`config.mk`:
```
export PLATFORM = asap7
export DESIGN_NAME = traffic_phase_scheduler
export DESIGN_NICKNAME = d
export VERILOG_FILES = /design/src/rtl/traffic_phase_scheduler.sv
export SDC_FILE = /design/constraint.sdc
export NUM_CORES = 1
export LEC_CHECK = 0
export BUFFER_PORTS_ARGS = -buffer_cell BUFx2_ASAP7_75t_R
export CORE_MARGIN = 2
export CORE_UTILIZATION = 59
export CORNER = WC
export CTS_CLUSTER_DIAMETER = 30
export DETAILED_ROUTE_END_ITERATION = 16
export PLACE_DENSITY = 0.84
export RECOVER_POWER = 100
export SLEW_MARGIN = 30
export SYNTH_ARGS = -nofsm -noshare
export SYNTH_HDL_FRONTEND = slang
export SYNTH_SLANG_ARGS = --single-unit
```
`constraint.sdc`:
```
# times in ps, capacitances in fF
create_clock -name Clk -period 1175 [get_ports Clk]
set_input_delay 117.5 -clock Clk [delete_from_list [all_inputs] [get_ports Clk]]
set_output_delay 117.5 -clock Clk [all_outputs]
set_load 0.5 [all_outputs]
```
`src/rtl/traffic_phase_scheduler.sv`:
```
// traffic_phase_scheduler: highway / farm-road intersection controller with a
// pedestrian walk phase and ambulance preemption in favour of the highway.
// All lamps are a Moore decode of the phase register; a single 8-bit
// down-counter times every phase.

module traffic_phase_scheduler #(
    parameter int unsigned TL = 16,  // highway-green minimum, farm-green maximum
    parameter int unsigned TS = 4,   // yellow time
    parameter int unsigned TW = 8    // pedestrian walk time
) (
    input  logic       Clk,
    input  logic       reset,
    input  logic       C,
    input  logic       PED,
    input  logic       AMB,
    output logic       HR,
    output logic       HY,
    output logic       HG,
    output logic       FR,
    output logic       FY,
    output logic       FG,
    output logic       WALK,
    output logic       PP,
    output logic [2:0] STATE
);

    typedef enum logic [2:0] {
        S_HG = 3'b000,
        S_HY = 3'b001,
        S_FG = 3'b010,
        S_FY = 3'b011,
        S_PW = 3'b100
    } phase_t;

    phase_t     state;
    phase_t     state_nxt;
    logic [7:0] cnt;
    logic [7:0] cnt_nxt;
    logic       pp_q;
    logic       pp_nxt;
    logic       expired;
    logic       pp_set;
    logic       pp_clr;

    // Counter reload value for a phase: its duration minus one, so a phase
    // that exits only on expiry lasts exactly its nominal number of cycles.
    function automatic logic [7:0] reload(input phase_t p);
        case (p)
            S_HG:    reload = 8'(TL - 1);
            S_HY:    reload = 8'(TS - 1);
            S_FG:    reload = 8'(TL - 1);
            S_FY:    reload = 8'(TS - 1);
            S_PW:    reload = 8'(TW - 1);
            default: reload = 8'(TL - 1);
        endcase
    endfunction

    assign expired = (cnt == 8'd0);

    // Phase register, interval counter and pending-pedestrian flag.
    // NOTE: clocked state uses non-blocking assignments so every register
    // samples the pre-edge values computed by the combinational blocks.
    always_ff @(posedge Clk or negedge reset) begin
        if (!reset) begin
            state <= S_HG;
            cnt   <= 8'(TL - 1);
            pp_q  <= 1'b0;
        end else begin
            state <= state_nxt;
            cnt   <= cnt_nxt;
            pp_q  <= pp_nxt;
        end
    end

    // Next-phase selection.
    // NOTE: state_nxt is given a default before the case so every path
    // assigns it and no latch is inferred.
    always_comb begin
        state_nxt = state;
        case (state)
            // Highway keeps green until the minimum has elapsed and someone is
            // waiting; an ambulance holds the highway green indefinitely.
            S_HG: if (expired && (C || pp_q) && !AMB) state_nxt = S_HY;
            // A pending pedestrian is served before the farm road.
            S_HY: if (expired) state_nxt = pp_q ? S_PW : S_FG;
            // Farm green ends on timeout, an empty farm road, or an ambulance.
            S_FG: if (expired || !C || AMB) state_nxt = S_FY;
            S_FY: if (expired) state_nxt = S_HG;
            // An ambulance aborts the walk straight to highway green.
            S_PW: if (expired || AMB) state_nxt = S_HG;
            default: state_nxt = S_HG;
        endcase
    end

    // Interval counter: reload on every phase change, otherwise count down
    // and stick at zero (HG relies on this while it waits for traffic).
    always_comb begin
        cnt_nxt = cnt;
        if (state_nxt != state) begin
            cnt_nxt = reload(state_nxt);
        end else if (!expired) begin
            cnt_nxt = cnt - 8'd1;
        end
    end

    // Pedestrian request: latched outside the walk phase, released only when
    // the walk is served to completion so an aborted walk is retried later.
    always_comb begin
        pp_set = PED && (state != S_PW);
        pp_clr = (state == S_PW) && expired;
        pp_nxt = pp_set || (pp_q && !pp_clr);
    end

    // Lamp decode from the phase register only.
    always_comb begin
        HR   = 1'b0;
        HY   = 1'b0;
        HG   = 1'b0;
        FR   = 1'b0;
        FY   = 1'b0;
        FG   = 1'b0;
        WALK = 1'b0;
        case (state)
            S_HG: begin HG = 1'b1; FR = 1'b1; end
            S_HY: begin HY = 1'b1; FR = 1'b1; end
            S_FG: begin HR = 1'b1; FG = 1'b1; end
            S_FY: begin HR = 1'b1; FY = 1'b1; end
            S_PW: begin HR = 1'b1; FR = 1'b1; WALK = 1'b1; end
            default: begin HG = 1'b1; FR = 1'b1; end
        endcase
    end

    assign PP    = pp_q;
    assign STATE = state;

endmodule

```
# After elaboration in Yosys (flattened, before gate mapping)
# Cells that the tools add are included.
# totals
register_bits	12
input_bits	5
out_inout_bits	11
word_cells	50
# op_classes
n_addsub	1
eq_ne	10
muxes	17
n_reduce_logical	19
# ops
op	n
$mux W3	6
$mux W8	2
$pmux W3 S5	1
$eq A3 B2 Y1 const B	3
$logic_not A8 Y1	1
$pmux W4 S2	1
$sub A8 B1 Y8 const B	1
$mux W1	7
$eq A3 B1 Y1 const B	2
$eq A3 B3 Y1 const B	2
$logic_and A1 B1 Y1	5
$logic_or A1 B1 Y1	5
$reduce_or A2 Y1	2
$reduce_or A4 Y1	1
$logic_not A1 Y1	3
$logic_not A3 Y1	1
$ne A3 B3 Y1	1
$ne A3 B3 Y1 const B	1
$reduce_or A3 Y1	1
$ne A2 B1 Y1 const B	1

# Depth between registers and ports, before layout
# Gate-level depths: netlist of the first run.
# depth
word_depth	9
mapped_depth	6
ltp_nobuf	5

# Worst setup path after synthesis of the first run
# No wires, ideal clock.
# synth_timing
path_type	reg2reg
start	register cnt[4]
end	register cnt[3]
arrival_ps	385.5
path_slack_ps	755.1
stages_incl_launch_ff	6
n_path_buf	0
synth_period_minus_slack_ps	419.9
cell_sequence	DFFASRHQNx1 -> AND5x2 -> NAND2x2 -> OR5x1 -> NAND3x2 -> AO31x2
# synth_via
elab_chain_cells	9
elab_cells_between_ends	20
classes_between	eq/ne (5); mux (8); reduce/logical (7)
# synth_rtl
element	line	rtl
start: declaration	37	logic [7:0] cnt;
start signal: assignment	66	cnt <= 8'(TL - 1);
start signal: assignment	70	cnt <= cnt_nxt;
$logic_not A8 Y1 (*)	58	assign expired = (cnt == 8'd0);
$logic_or A1 B1 Y1 / $logic_and A1 B1 Y1 (equally long branches) (2 in a row)	87, 83	
$mux W3, on equally long branches	87, 83	
$pmux W3 S5	80	case (state)
$eq A3 B2 Y1 / $eq A3 B1 Y1 (equally long branches)	48	case (p)
$reduce_or A2 Y1 (no line)	--	
$pmux W4 S2	48	
$mux W8	99	if (state_nxt != state) begin
# Every way passes the cells marked *; elsewhere a longest branch is shown, timed or not.
# A chain may end at the register's enable or synchronous reset.

# Worst setup path in the final report of the first run
# layout_timing
start	register cnt[0]
end	register cnt[3]
# layout_via
elab_chain_cells	9
elab_cells_between_ends	22
classes_between	add/sub (1); eq/ne (5); mux (9); reduce/logical (7)
# layout_rtl
element	line
$logic_not A8 Y1	58
$logic_or A1 B1 Y1 / $logic_and A1 B1 Y1 (equally long branches) (2 in a row)	87, 83
$mux W3, on equally long branches	87, 83
$pmux W3 S5	80
$eq A3 B2 Y1 / $eq A3 B1 Y1 (equally long branches)	48
$reduce_or A2 Y1 (no line)	--
$pmux W4 S2	48
$mux W8	99
# Several ways; a longest one is shown, not always the timed one. The select of a mux whose other input is x is not followed.

==> impl_metrics.csv, run 1 <==
group,metric,value,unit
power_and_ir_drop,p_leak,141,nW
final_layout,nets,119,
die,ioPinCount,16,
grt,m2_usage,0.0825,
sta,timing.setup.tns,0,ps
worst_setup_path,reg2reg_from,"cnt[0]",
grt,grtUsageTotal,0.0391,
worst_setup_path,reg2reg_depth,5,
sta,worst_pin_slew,140,ps
placed_design,routabilityCongestion,0.537,
final_layout,area_growth,18.1,%
detailed_routing,finalWirelength,217,um
detailed_routing,drcViolationCount,0,
detailed_routing,drt-initial-drc-count,19,
clock_tree,postCtsHoldBufs,0,
yosys,yosysTopAreaCell,"DFFASRHQNx1",
detailed_routing,via_count,837,
sta,max_slew_margin,0.561,
placed_design,placed_cell_area,14.1,um^2
detailed_routing,drt.antenna.violating_nets,0,
grt,grt_pass1_vias,768,
yosys,synth_area_per_cell,0.137,um^2
yosys,ys_seq_area_frac,0.377,
detailed_routing,first_pass_iters,2,
final_layout,insertedDiodeCount,0,
power_and_ir_drop,power,0.0449,mW
sta,slew_violations,0,
final_layout,design_area,14.3,um^2
grt,m4_usage,0.0157,
sta,whs,56.2,ps
yosys,synth_ff_type,"DFFASRHQNx1",
die,start_util,0.631,
sta,setup_viol,0,
worst_setup_path,critPathRequiredTime,1208,ps
die,core-area,19.1,um^2
worst_setup_path,cp-end-kind,"register",
min_path,holdCritPathClass,"input pin to asynchronous set/reset pin",
yosys,synth_most_common_cell,"INVx1",
yosys,syn_area,12.1,um^2
die,dieArea,72.6,um^2
power_and_ir_drop,p_int,0.0269,mW
clock_tree,post-cts-setup-buffers,0,
yosys,synth-seq-cells,12,
grt,grt_overflow,0,
final_layout,final_util,0.745,
worst_setup_path,critical_path_class,"register to register",
die,dieHeight,8.52,um
worst_setup_path,startpoint_type,"register",
power_and_ir_drop,seqPwrFrac,0.323,
die,rows,16,
clock_tree,cts_tree,"done",
placed_design,dp_hpwl,183,um
sta,final.period_utilization,0.420,
run,maxCapViolCount,0,
power_and_ir_drop,swShare,0.398,
clock_tree,clk_pin_slew,34,ps
yosys,synth.area.top_cells,"DFFASRHQNx1 (38%), AND3x1 (5.8%), INVx1 (5.1%)",
sta,max_freq,2020,MHz
worst_setup_path,r2r-end,"cnt[3]",
yosys,async_flop_share,1.00,
power_and_ir_drop,power_frac_comb,0.513,
worst_setup_path,path_max_fanout,10,
grt,grt_pass1_wl,358,um
yosys,syn-instance-count,88,
yosys,synth_cell_type_count,32,
power_and_ir_drop,pwr-share-clk,0.163,
power_and_ir_drop,peakVddDrop,0.920,mV
detailed_routing,wl_per_cell,1.50,um
die,fp.dieW,8.52,um
yosys,yosys_warnings,1,
run_status,outcome,"finished, final reports clean",
sta,hold_violations,0,
placed_design,io_buffers,15,
power_and_ir_drop,p_per_area,3150,nW/um^2
clock_tree,clockRootBuffer,"BUFx2",
clock_tree,post_cts_resize_count,0,
grt,grtUsagem3,0.0784,
grt,busiest_layer,"M2",
yosys,synth_top_area_share,0.377,
sta,fin_crit,494,ps
clock_tree,cts_sinks,12,
clock_tree,htree_levels,1,
grt,grt_max_degree,13,
worst_setup_path,startpoint,"cnt[0]",
sta,clock_skew,4.09,ps
worst_setup_path,arrival,527,ps
clock_tree,clk_latency,60,ps
final_layout,nFillCells,111,
clock_tree,max-clock-path-buffers,2,
yosys,synthTopCellsByCount,"INVx1 (14), DFFASRHQNx1 (12), AND3x1 (8), NAND2x1 (7)",
clock_tree,cts_buffers,3,
final_layout,final_layout_size_suffix_gt1_frac,0.292,
sta,grt_setup_unrepaired,"no",
power_and_ir_drop,p_switching,0.0179,mW
detailed_routing,routed_via_density,5.77,
worst_setup_path,r2r_slack,681,ps
cell type report:
class	count	area, um^2	share of cell area
repair buffers	15	1.09	0.0767
inverters	15	0.656	0.0460
clock buffers	4	0.394	0.0276
tie cells	12	0.525	0.0368
flip-flops and latches	12	4.55	0.319
multi-input cells	55	6.11	0.428
well taps	32	0.933	0.0654
how the worst max path moves through the flow:
stage                         to  slack (ps)  cells after the start
after global placement    cnt[0]         727                      5
after CTS                     HG         695                      4
after detailed placement  cnt[3]         715                      5
after global routing      cnt[0]         663                      5
final                     cnt[3]         681                      5
after floorplan           cnt[3]         755                      5
per-layer routing:
metal	part of all wire	up-vias	wire length (um)
M1	-	336	-
M2	0.34	440	74
M3	0.48	56	105
M4	0.13	5	29
M5	0.032	0	7
M6	0	0	0
M7	0	-	0
cell families (layout without fill, tap and decap cells):
group | Yosys count | after routing | synth area share
XOR/XNOR | 1 | 1 | 0.0133
buffers and inverters | 20 | 34 | 0.0978
flip-flops | 12 | 12 | 0.377
AND/OR/NAND/NOR | 35 | 35 | 0.324
AO/OA/AOI/OAI | 19 | 19 | 0.185
other | 1 | 12 | 0.00362
power by group through the flow:
stage	Sequential, mW	Combinational (mW)	Clock [mW]
after floorplan	0.0140	0.0220	0
after global placement	0.0146	0.0237	0
after detailed placement	0.0147	0.0241	0
after CTS	0.0145	0.0242	0.00730
after global routing	0.0147	0.0244	0.00768
final	0.0145	0.0230	0.00733
registers in the layout, indices dropped and copies added (netlist names):
register / flops
STATE: 3
PP: 1
cnt: 8
stage by stage:
step / cells / setup WS, ps
3_5_place_dp: 141 / 715
5_1_grt: 145 / 663
6_report: 145 / 681
4_1_cts: 145 / 695
3_3_place_gp: 141 / 727
2_1_floorplan: 99 / 755
cells in the final DEF, fill, tap and decap left out, types with 2 or more instances in the layout:
master and n:
AND2x2 3, AND3x1 8, AND4x1 2, AO21x1 5, AO32x2 2, AOI21x1 5
BUFx2 18, DFFASRHQNx1 12, INVx1 15, NAND2x1 8, NAND3x1 3, NOR2x1 3
OA21x2 2, TIEHIx1 12
critical path, stage by stage (launching register included):
cell and delay (ps):
DFFASRHQNx1 114, AND3x1 86, NAND2x1 62, OR5x1 89
NAND3x1 68, AO31x2 46
No activity file was read; power rests on OpenSTA's default activity.
==> inputs of run 2 (changes only) <==
--- a/config.mk
+++ b/config.mk
@@ -5,13 +5,14 @@
 export SDC_FILE = /design/constraint.sdc
 export NUM_CORES = 1
 export LEC_CHECK = 0
+export ABC_AREA = 1
 export BUFFER_PORTS_ARGS = -buffer_cell BUFx2_ASAP7_75t_R
 export CORE_MARGIN = 2
-export CORE_UTILIZATION = 59
+export CORE_UTILIZATION = 56
 export CORNER = WC
 export CTS_CLUSTER_DIAMETER = 30
 export DETAILED_ROUTE_END_ITERATION = 16
-export PLACE_DENSITY = 0.84
+export PLACE_DENSITY = 0.8
 export RECOVER_POWER = 100
 export SLEW_MARGIN = 30
 export SYNTH_ARGS = -nofsm -noshare
==> constraint.sdc (replaced) <==
# times in ps, capacitances in fF
create_clock -name Clk -period 478 [get_ports Clk]
set_input_delay 47.8 -clock Clk [delete_from_list [all_inputs] [get_ports Clk]]
set_output_delay 47.8 -clock Clk [all_outputs]
set_load 0.5 [all_outputs]
==> run 2 against run 1 <==
Flip-flop and latch count unchanged. Utilization shrank 4.6 points. Critical path depth up 4. Sequential share of layout area down 5.0 points. Largest power group unchanged. Wire length increased by 17%.
==> impl_metrics.csv, run 2 <==
group,metric,value,unit
sta,fin_ws,17.9,ps
die,core-area,24.1,um^2
power_and_ir_drop,power_frac_comb,0.640,
power_and_ir_drop,peakVddDrop,4.35,mV
yosys,synth_cell_type_count,31,
yosys,synth.area.top_cells,"DFFASRHQNx1 (32%), NAND2x2 (6.2%), NOR2x2 (6.2%)",
sta,grt_setup_unrepaired,"no",
yosys,synth-compound-area-share,0.195,
worst_setup_path,reg2reg_depth,9,
worst_setup_path,path_max_fanout,7,
worst_setup_path,startpoint_type,"register",
clock_tree,postCtsHoldBufs,1,
detailed_routing,drcViolationCount,0,
worst_setup_path,max_stage_delay,139,ps
worst_setup_path,critical_path_class,"register to register",
clock_tree,max-clock-path-buffers,2,
worst_setup_path,r2r_slack,18,ps
grt,grt_overflow,0,
detailed_routing,wl_m3,128,um
detailed_routing,drt.antenna.violating_nets,0,
sta,worst_pin_slew,124,ps
sta,fin_crit,460,ps
power_and_ir_drop,p_per_area,8860,nW/um^2
power_and_ir_drop,power,0.150,mW
sta,clock_skew,4.19,ps
grt,grt_pass1_vias,915,
detailed_routing,wl_per_cell,1.52,um
sta,slew_violations,0,
final_layout,nets,136,
power_and_ir_drop,p_leak,182,nW
detailed_routing,finalWirelength,253,um
final_layout,insertedDiodeCount,0,
min_path,holdCritPathClass,"input pin to asynchronous set/reset pin",
detailed_routing,routed_via_density,5.61,
placed_design,routabilityCongestion,0.499,
power_and_ir_drop,seqPwrFrac,0.238,
run,maxCapViolCount,0,
clock_tree,cts_buffers,3,
clock_tree,cts_sinks,12,
final_layout,area_growth,19.5,%
sta,timing.setup.tns,0,ps
final_layout,final_common_cell,"BUFx2",
yosys,synth_area_per_cell,0.143,um^2
worst_setup_path,critPathRequiredTime,512,ps
sta,setup_viol,0,
sta,max_freq,2170,MHz
yosys,syn-instance-count,99,
detailed_routing,first_pass_iters,2,
sta,final.period_utilization,0.963,
clock_tree,cts_tree,"done",
die,ioPinCount,16,
clock_tree,clockRootBuffer,"BUFx2",
worst_setup_path,r2r-end,"cnt[7]",
detailed_routing,wl_m4,20,um
placed_design,dp_worst_setup_slack,20.8,ps
power_and_ir_drop,pwr-share-clk,0.122,
placed_design,dp_hpwl,218,um
yosys,synthTopCellsByCount,"DFFASRHQNx1 (12), NOR2x1 (8), AOI21x1 (7), INVx1 (7)",
yosys,yosys.area_share.simple,0.355,
clock_tree,htree_levels,1,
clock_tree,clk_pin_slew,36,ps
worst_setup_path,reg2reg_from,"STATE[2]",
clock_tree,post_cts_resize_count,0,
final_layout,fin_cells,166,
die,dieArea,81.5,um^2
power_and_ir_drop,swShare,0.463,
placed_design,dpl.cell_count,161,
sta,whs,8.29,ps
yosys,yosys_warnings,1,
final_layout,final_util,0.700,
yosys,synth_ff_type,"DFFASRHQNx1",
yosys,synth_top_area_share,0.322,
clock_tree,post-cts-setup-buffers,0,
grt,grtUsageTotal,0.0414,
power_and_ir_drop,p_switching,0.0693,mW
yosys,syn_area,14.1,um^2
yosys,yosysTopAreaCell,"DFFASRHQNx1",
final_layout,largest_reg_flops,8,
grt,grt_max_degree,13,
yosys,synthAdderAreaFrac,0,
worst_setup_path,arrival,494,ps
yosys,ys_seq_area_frac,0.322,
final_layout,final_layout_size_suffix_gt1_frac,0.438,
die,dieHeight,9.03,um
detailed_routing,via_count,931,
yosys,synth-xor-area-share,0.0227,
run_status,outcome,"finished, final reports clean",
yosys,synth_most_common_cell,"DFFASRHQNx1",
worst_setup_path,worst_path_max_delay_cell,"DFFASRHQNx1",
final_layout,design_area,16.9,um^2
yosys,async_flop_share,1.00,
sta,max_slew_margin,0.614,
placed_design,placed_cell_area,16.5,um^2
clock_tree,clk_latency,61,ps
yosys,synth_comb_area_leader,"simple AND/OR/NAND/NOR gates",
power_and_ir_drop,p_int,0.0803,mW
worst_setup_path,crit_chain,"INVx6 > NOR2x2 > NAND2x2 > INVx1 > AOI21x1 > AOI21x1 > NAND3x2 > NOR2x2 > AND3x4",
yosys,synth-seq-cells,12,
detailed_routing,drt-initial-drc-count,13,
die,rows,18,
grt,grt_pass1_wl,422,um
detailed_routing,wl_m2,96,um
final_layout,regMostFlops,"cnt",
die,fp.dieW,9.03,um
worst_setup_path,cp-end-kind,"register",
sta,hold_violations,0,
placed_design,io_buffers,15,
final_layout,mostFrequentLayoutCells,"BUFx2 (24), DFFASRHQNx1 (12), TIEHIx1 (12)",
die,start_util,0.586,
==> run 2: cell count changes after synthesis, moves of 4 or more <==
cell and change:
NOR2x2 +6, OAI21x1 +5, NAND2x2 +5, INVx1 -7, AND3x1 -4, NOR2x1 +5
==> run 2: worst max-delay path, delay by kind of cell, from the launching register on <==
kind	cells	cell delay, ps
AND/OR/NAND/NOR	5	173
flip-flops	1	139
AO/OA/AOI/OAI	2	60
buffers and inverters	2	58
==> run 2: cell type report <==
class	count	area [um^2]
inverter	13	0.758
timing repair buffer	21	1.53
tap	36	1.05
tie	12	0.525
sequential	12	4.55
fill	142	7.25
clock buffer	4	0.394
multi-input combinational	68	8.09
==> run 2: power groups by stage <==
stage / Sequential (mW) / Combinational, mW / Clock, mW
CTS: 0.0359 / 0.0970 / 0.0184
detailed placement: 0.0364 / 0.0966 / 0
global route: 0.0361 / 0.100 / 0.0195
finish: 0.0356 / 0.0958 / 0.0183
global placement: 0.0361 / 0.0949 / 0
floorplan: 0.0370 / 0.0837 / 0
==> run 2: cell families (layout without fill, tap and decap cells) <==
group	Yosys count	count (layout)
AO/OA/AOI/OAI	24	24
XOR/XNOR	2	2
other	1	12
buffers and inverters	18	38
flip-flops	12	12
AND/OR/NAND/NOR	42	42
==> run 2: how the worst max path moves through the flow <==
stage | startpoint | endpoint | slack [ps] | cells after the start
floorplan | cnt[0] | cnt[7] | 39 | 8
global placement | cnt[6] | cnt[3] | 35 | 9
detailed placement | cnt[3] | cnt[7] | 21 | 8
CTS | cnt[3] | cnt[7] | 19 | 8
global route | STATE[2] | cnt[7] | 4 | 9
finish | STATE[2] | cnt[7] | 18 | 9
==> run 2: layer usage <==
layer | GRT usage | share of wire
M3 | 0.0840 | 0.51
M4 | 0.0169 | 0.079
M7 | 0 | 0
M6 | 0 | 0
M5 | 0.0125 | 0.032
M2 | 0.0873 | 0.38
==> inputs of run 3 (changes only) <==
--- a/config.mk
+++ b/config.mk
@@ -14,6 +14,7 @@
 export DETAILED_ROUTE_END_ITERATION = 16
 export PLACE_DENSITY = 0.8
 export RECOVER_POWER = 100
+export REMOVE_ABC_BUFFERS = 1
 export SLEW_MARGIN = 30
 export SYNTH_ARGS = -nofsm -noshare
 export SYNTH_HDL_FRONTEND = slang
==> run 3 against run 2 <==
Die area did not move. Non-clock buffer count fell by 1. Register-to-register slack improved by 5 ps. Wire length fell by 2.8%. Sequential power barely moved. Power fell by 0.63%. Flip-flop and latch count did not move. Sequential share of layout area rose by 0.070 points. Via count fell by 1.1%. Worst setup slack improved by 5.3 ps. Combinational power fell by 0.6%. Critical path depth fell by 1. Critical path type unchanged. Largest cell class unchanged.
==> impl_metrics.csv, run 3 (synthesis gave the netlist of run 2 again) <==
group,metric,value,unit
run_status,outcome,"finished, final reports clean",
final_layout,final_common_cell,"BUFx2",
die,dieHeight,9.03,um
final_layout,area_growth,19.2,%
final_layout,final_layout_size_suffix_gt1_frac,0.442,
placed_design,dp_hpwl,217,um
final_layout,multiInputGateArea,8.09,um^2
grt,grt_pass1_vias,911,
die,core-area,24.1,um^2
placed_design,dpl.cell_count,160,
final_layout,design_area,16.9,um^2
sta,setup_viol,0,
clock_tree,post-cts-setup-buffers,0,
clock_tree,max-clock-path-buffers,2,
worst_setup_path,worst_path_max_delay_cell,"DFFASRHQNx1",
placed_design,placed_cell_area,16.4,um^2
run,maxCapViolCount,0,
sta,hold_violations,0,
grt,grtUsageTotal,0.0418,
worst_setup_path,reg2reg_depth,8,
die,dieArea,81.5,um^2
power_and_ir_drop,p_leak,181,nW
detailed_routing,wl_per_cell,1.49,um
detailed_routing,drt.antenna.violating_nets,0,
final_layout,insertedDiodeCount,0,
die,fp.dieW,9.03,um
clock_tree,cts_tree,"done",
sta,max_slew_margin,0.601,
worst_setup_path,startpoint_type,"register",
worst_setup_path,max_stage_delay,114,ps
clock_tree,clk_pin_slew,35,ps
min_path,holdCritPathClass,"input pin to asynchronous set/reset pin",
worst_setup_path,critPathRequiredTime,512,ps
placed_design,routabilityCongestion,0.496,
detailed_routing,finalWirelength,246,um
clock_tree,htree_levels,1,
final_layout,nets,135,
final_layout,fin_cells,165,
final_layout,nFillCells,126,
die,start_util,0.586,
final_layout,mostFrequentLayoutCells,"BUFx2 (23), DFFASRHQNx1 (12), TIEHIx1 (12)",
final_layout,regMostFlops,"cnt",
die,rows,18,
clock_tree,post_cts_resize_count,0,
power_and_ir_drop,peakVddDrop,4.29,mV
final_layout,regArea,4.55,um^2
power_and_ir_drop,p_per_area,8830,nW/um^2
clock_tree,cts_sinks,12,
sta,slew_violations,0,
worst_setup_path,cp-end-kind,"register",
final_layout,final_util,0.698,
grt,grt_pass1_wl,425,um
sta,final.period_utilization,0.951,
detailed_routing,drcViolationCount,0,
clock_tree,clockRootBuffer,"BUFx2",
worst_setup_path,path_max_fanout,7,
die,ioPinCount,16,
detailed_routing,routed_via_density,5.58,
sta,fin_crit,455,ps
detailed_routing,drt-initial-drc-count,27,
sta,worst_pin_slew,128,ps
grt,grt_max_degree,13,
sta,timing.setup.tns,0,ps
sta,grt_setup_unrepaired,"no",
detailed_routing,first_pass_iters,2,
sta,max_freq,2200,MHz
placed_design,io_buffers,15,
clock_tree,clk_latency,61,ps
sta,whs,8.41,ps
sta,clock_skew,5.49,ps
grt,grt_overflow,0,
worst_setup_path,arrival,488,ps
final_layout,largest_reg_flops,8,
worst_setup_path,crit_chain,"NAND2x2 > NOR2x2 > NAND2x2 > NOR2x1 > AOI21x1 > NAND3x2 > NOR2x2 > AND3x4",
detailed_routing,via_count,921,
clock_tree,cts_buffers,3,
worst_setup_path,critical_path_class,"register to register",
## run 3: cell types whose count changed in the layout (fill, tap and decap cells not counted)
| cell | before | now |
|---|---|---|
| BUFx2 | 24 | 23 |
| INVx1 | 10 | 9 |
| INVx3 | 0 | 1 |
## run 3: what timing repair did
item | 4_1_cts | 5_1_grt
endpoints found under the hold margin | 12 | 0
hold buffers | 1 | 0
setup endpoints to repair | 0 | 1
## run 3: area by class of cell
| class | instances | area share |
|---|---|---|
| clock buffers | 4 | 0.0234 |
| well taps | 36 | 0.0623 |
| repair buffers | 20 | 0.0865 |
| multi-input cells | 68 | 0.480 |
| flip-flops and latches | 12 | 0.270 |
| inverters | 13 | 0.0467 |
| tie cells | 12 | 0.0311 |
## run 3: path summary, 6_finish.rpt
check | startpoint | to | slack (ps)
setup / recovery | cnt[3] | cnt[7] | 23
hold / removal | reset | PP | 8
setup reg to reg | cnt[3] | cnt[7] | 23
hold reg to reg | cnt[7] | cnt[7] | 117
max in group asynchronous | reset | cnt[2] | 408
min in group Clk | PED | PP | 42
## run 3: report_power, final
part,switching [mW],internal (mW)
combinational,0.0538,0.0412
sequential,0.00700,0.0287
clock,0.00745,0.0105
total,0.0682,0.0804
## run 3: per-layer routing
layer,wire [um],vias to the layer above,track usage
M7,0,-,0
M6,0,0,0
M5,5,0,0.0135
M4,20,13,0.0175
M3,128,46,0.0864
M2,90,498,0.0855
M1,-,364,-
## run 3: through the flow
stage	power [mW]	setup WS, ps
after global routing	0.156	1.54
after global placement	0.131	29.4
final	0.149	23.2
after floorplan	0.114	38.9
after detailed placement	0.132	23.9
after CTS	0.150	19.2
## run 3: worst max-delay path: cells and delay by family, from the launching register on
family / cells / cell delay, ps
AO/OA/AOI/OAI: 1 / 34
flip-flops: 1 / 114
AND/OR/NAND/NOR: 7 / 276
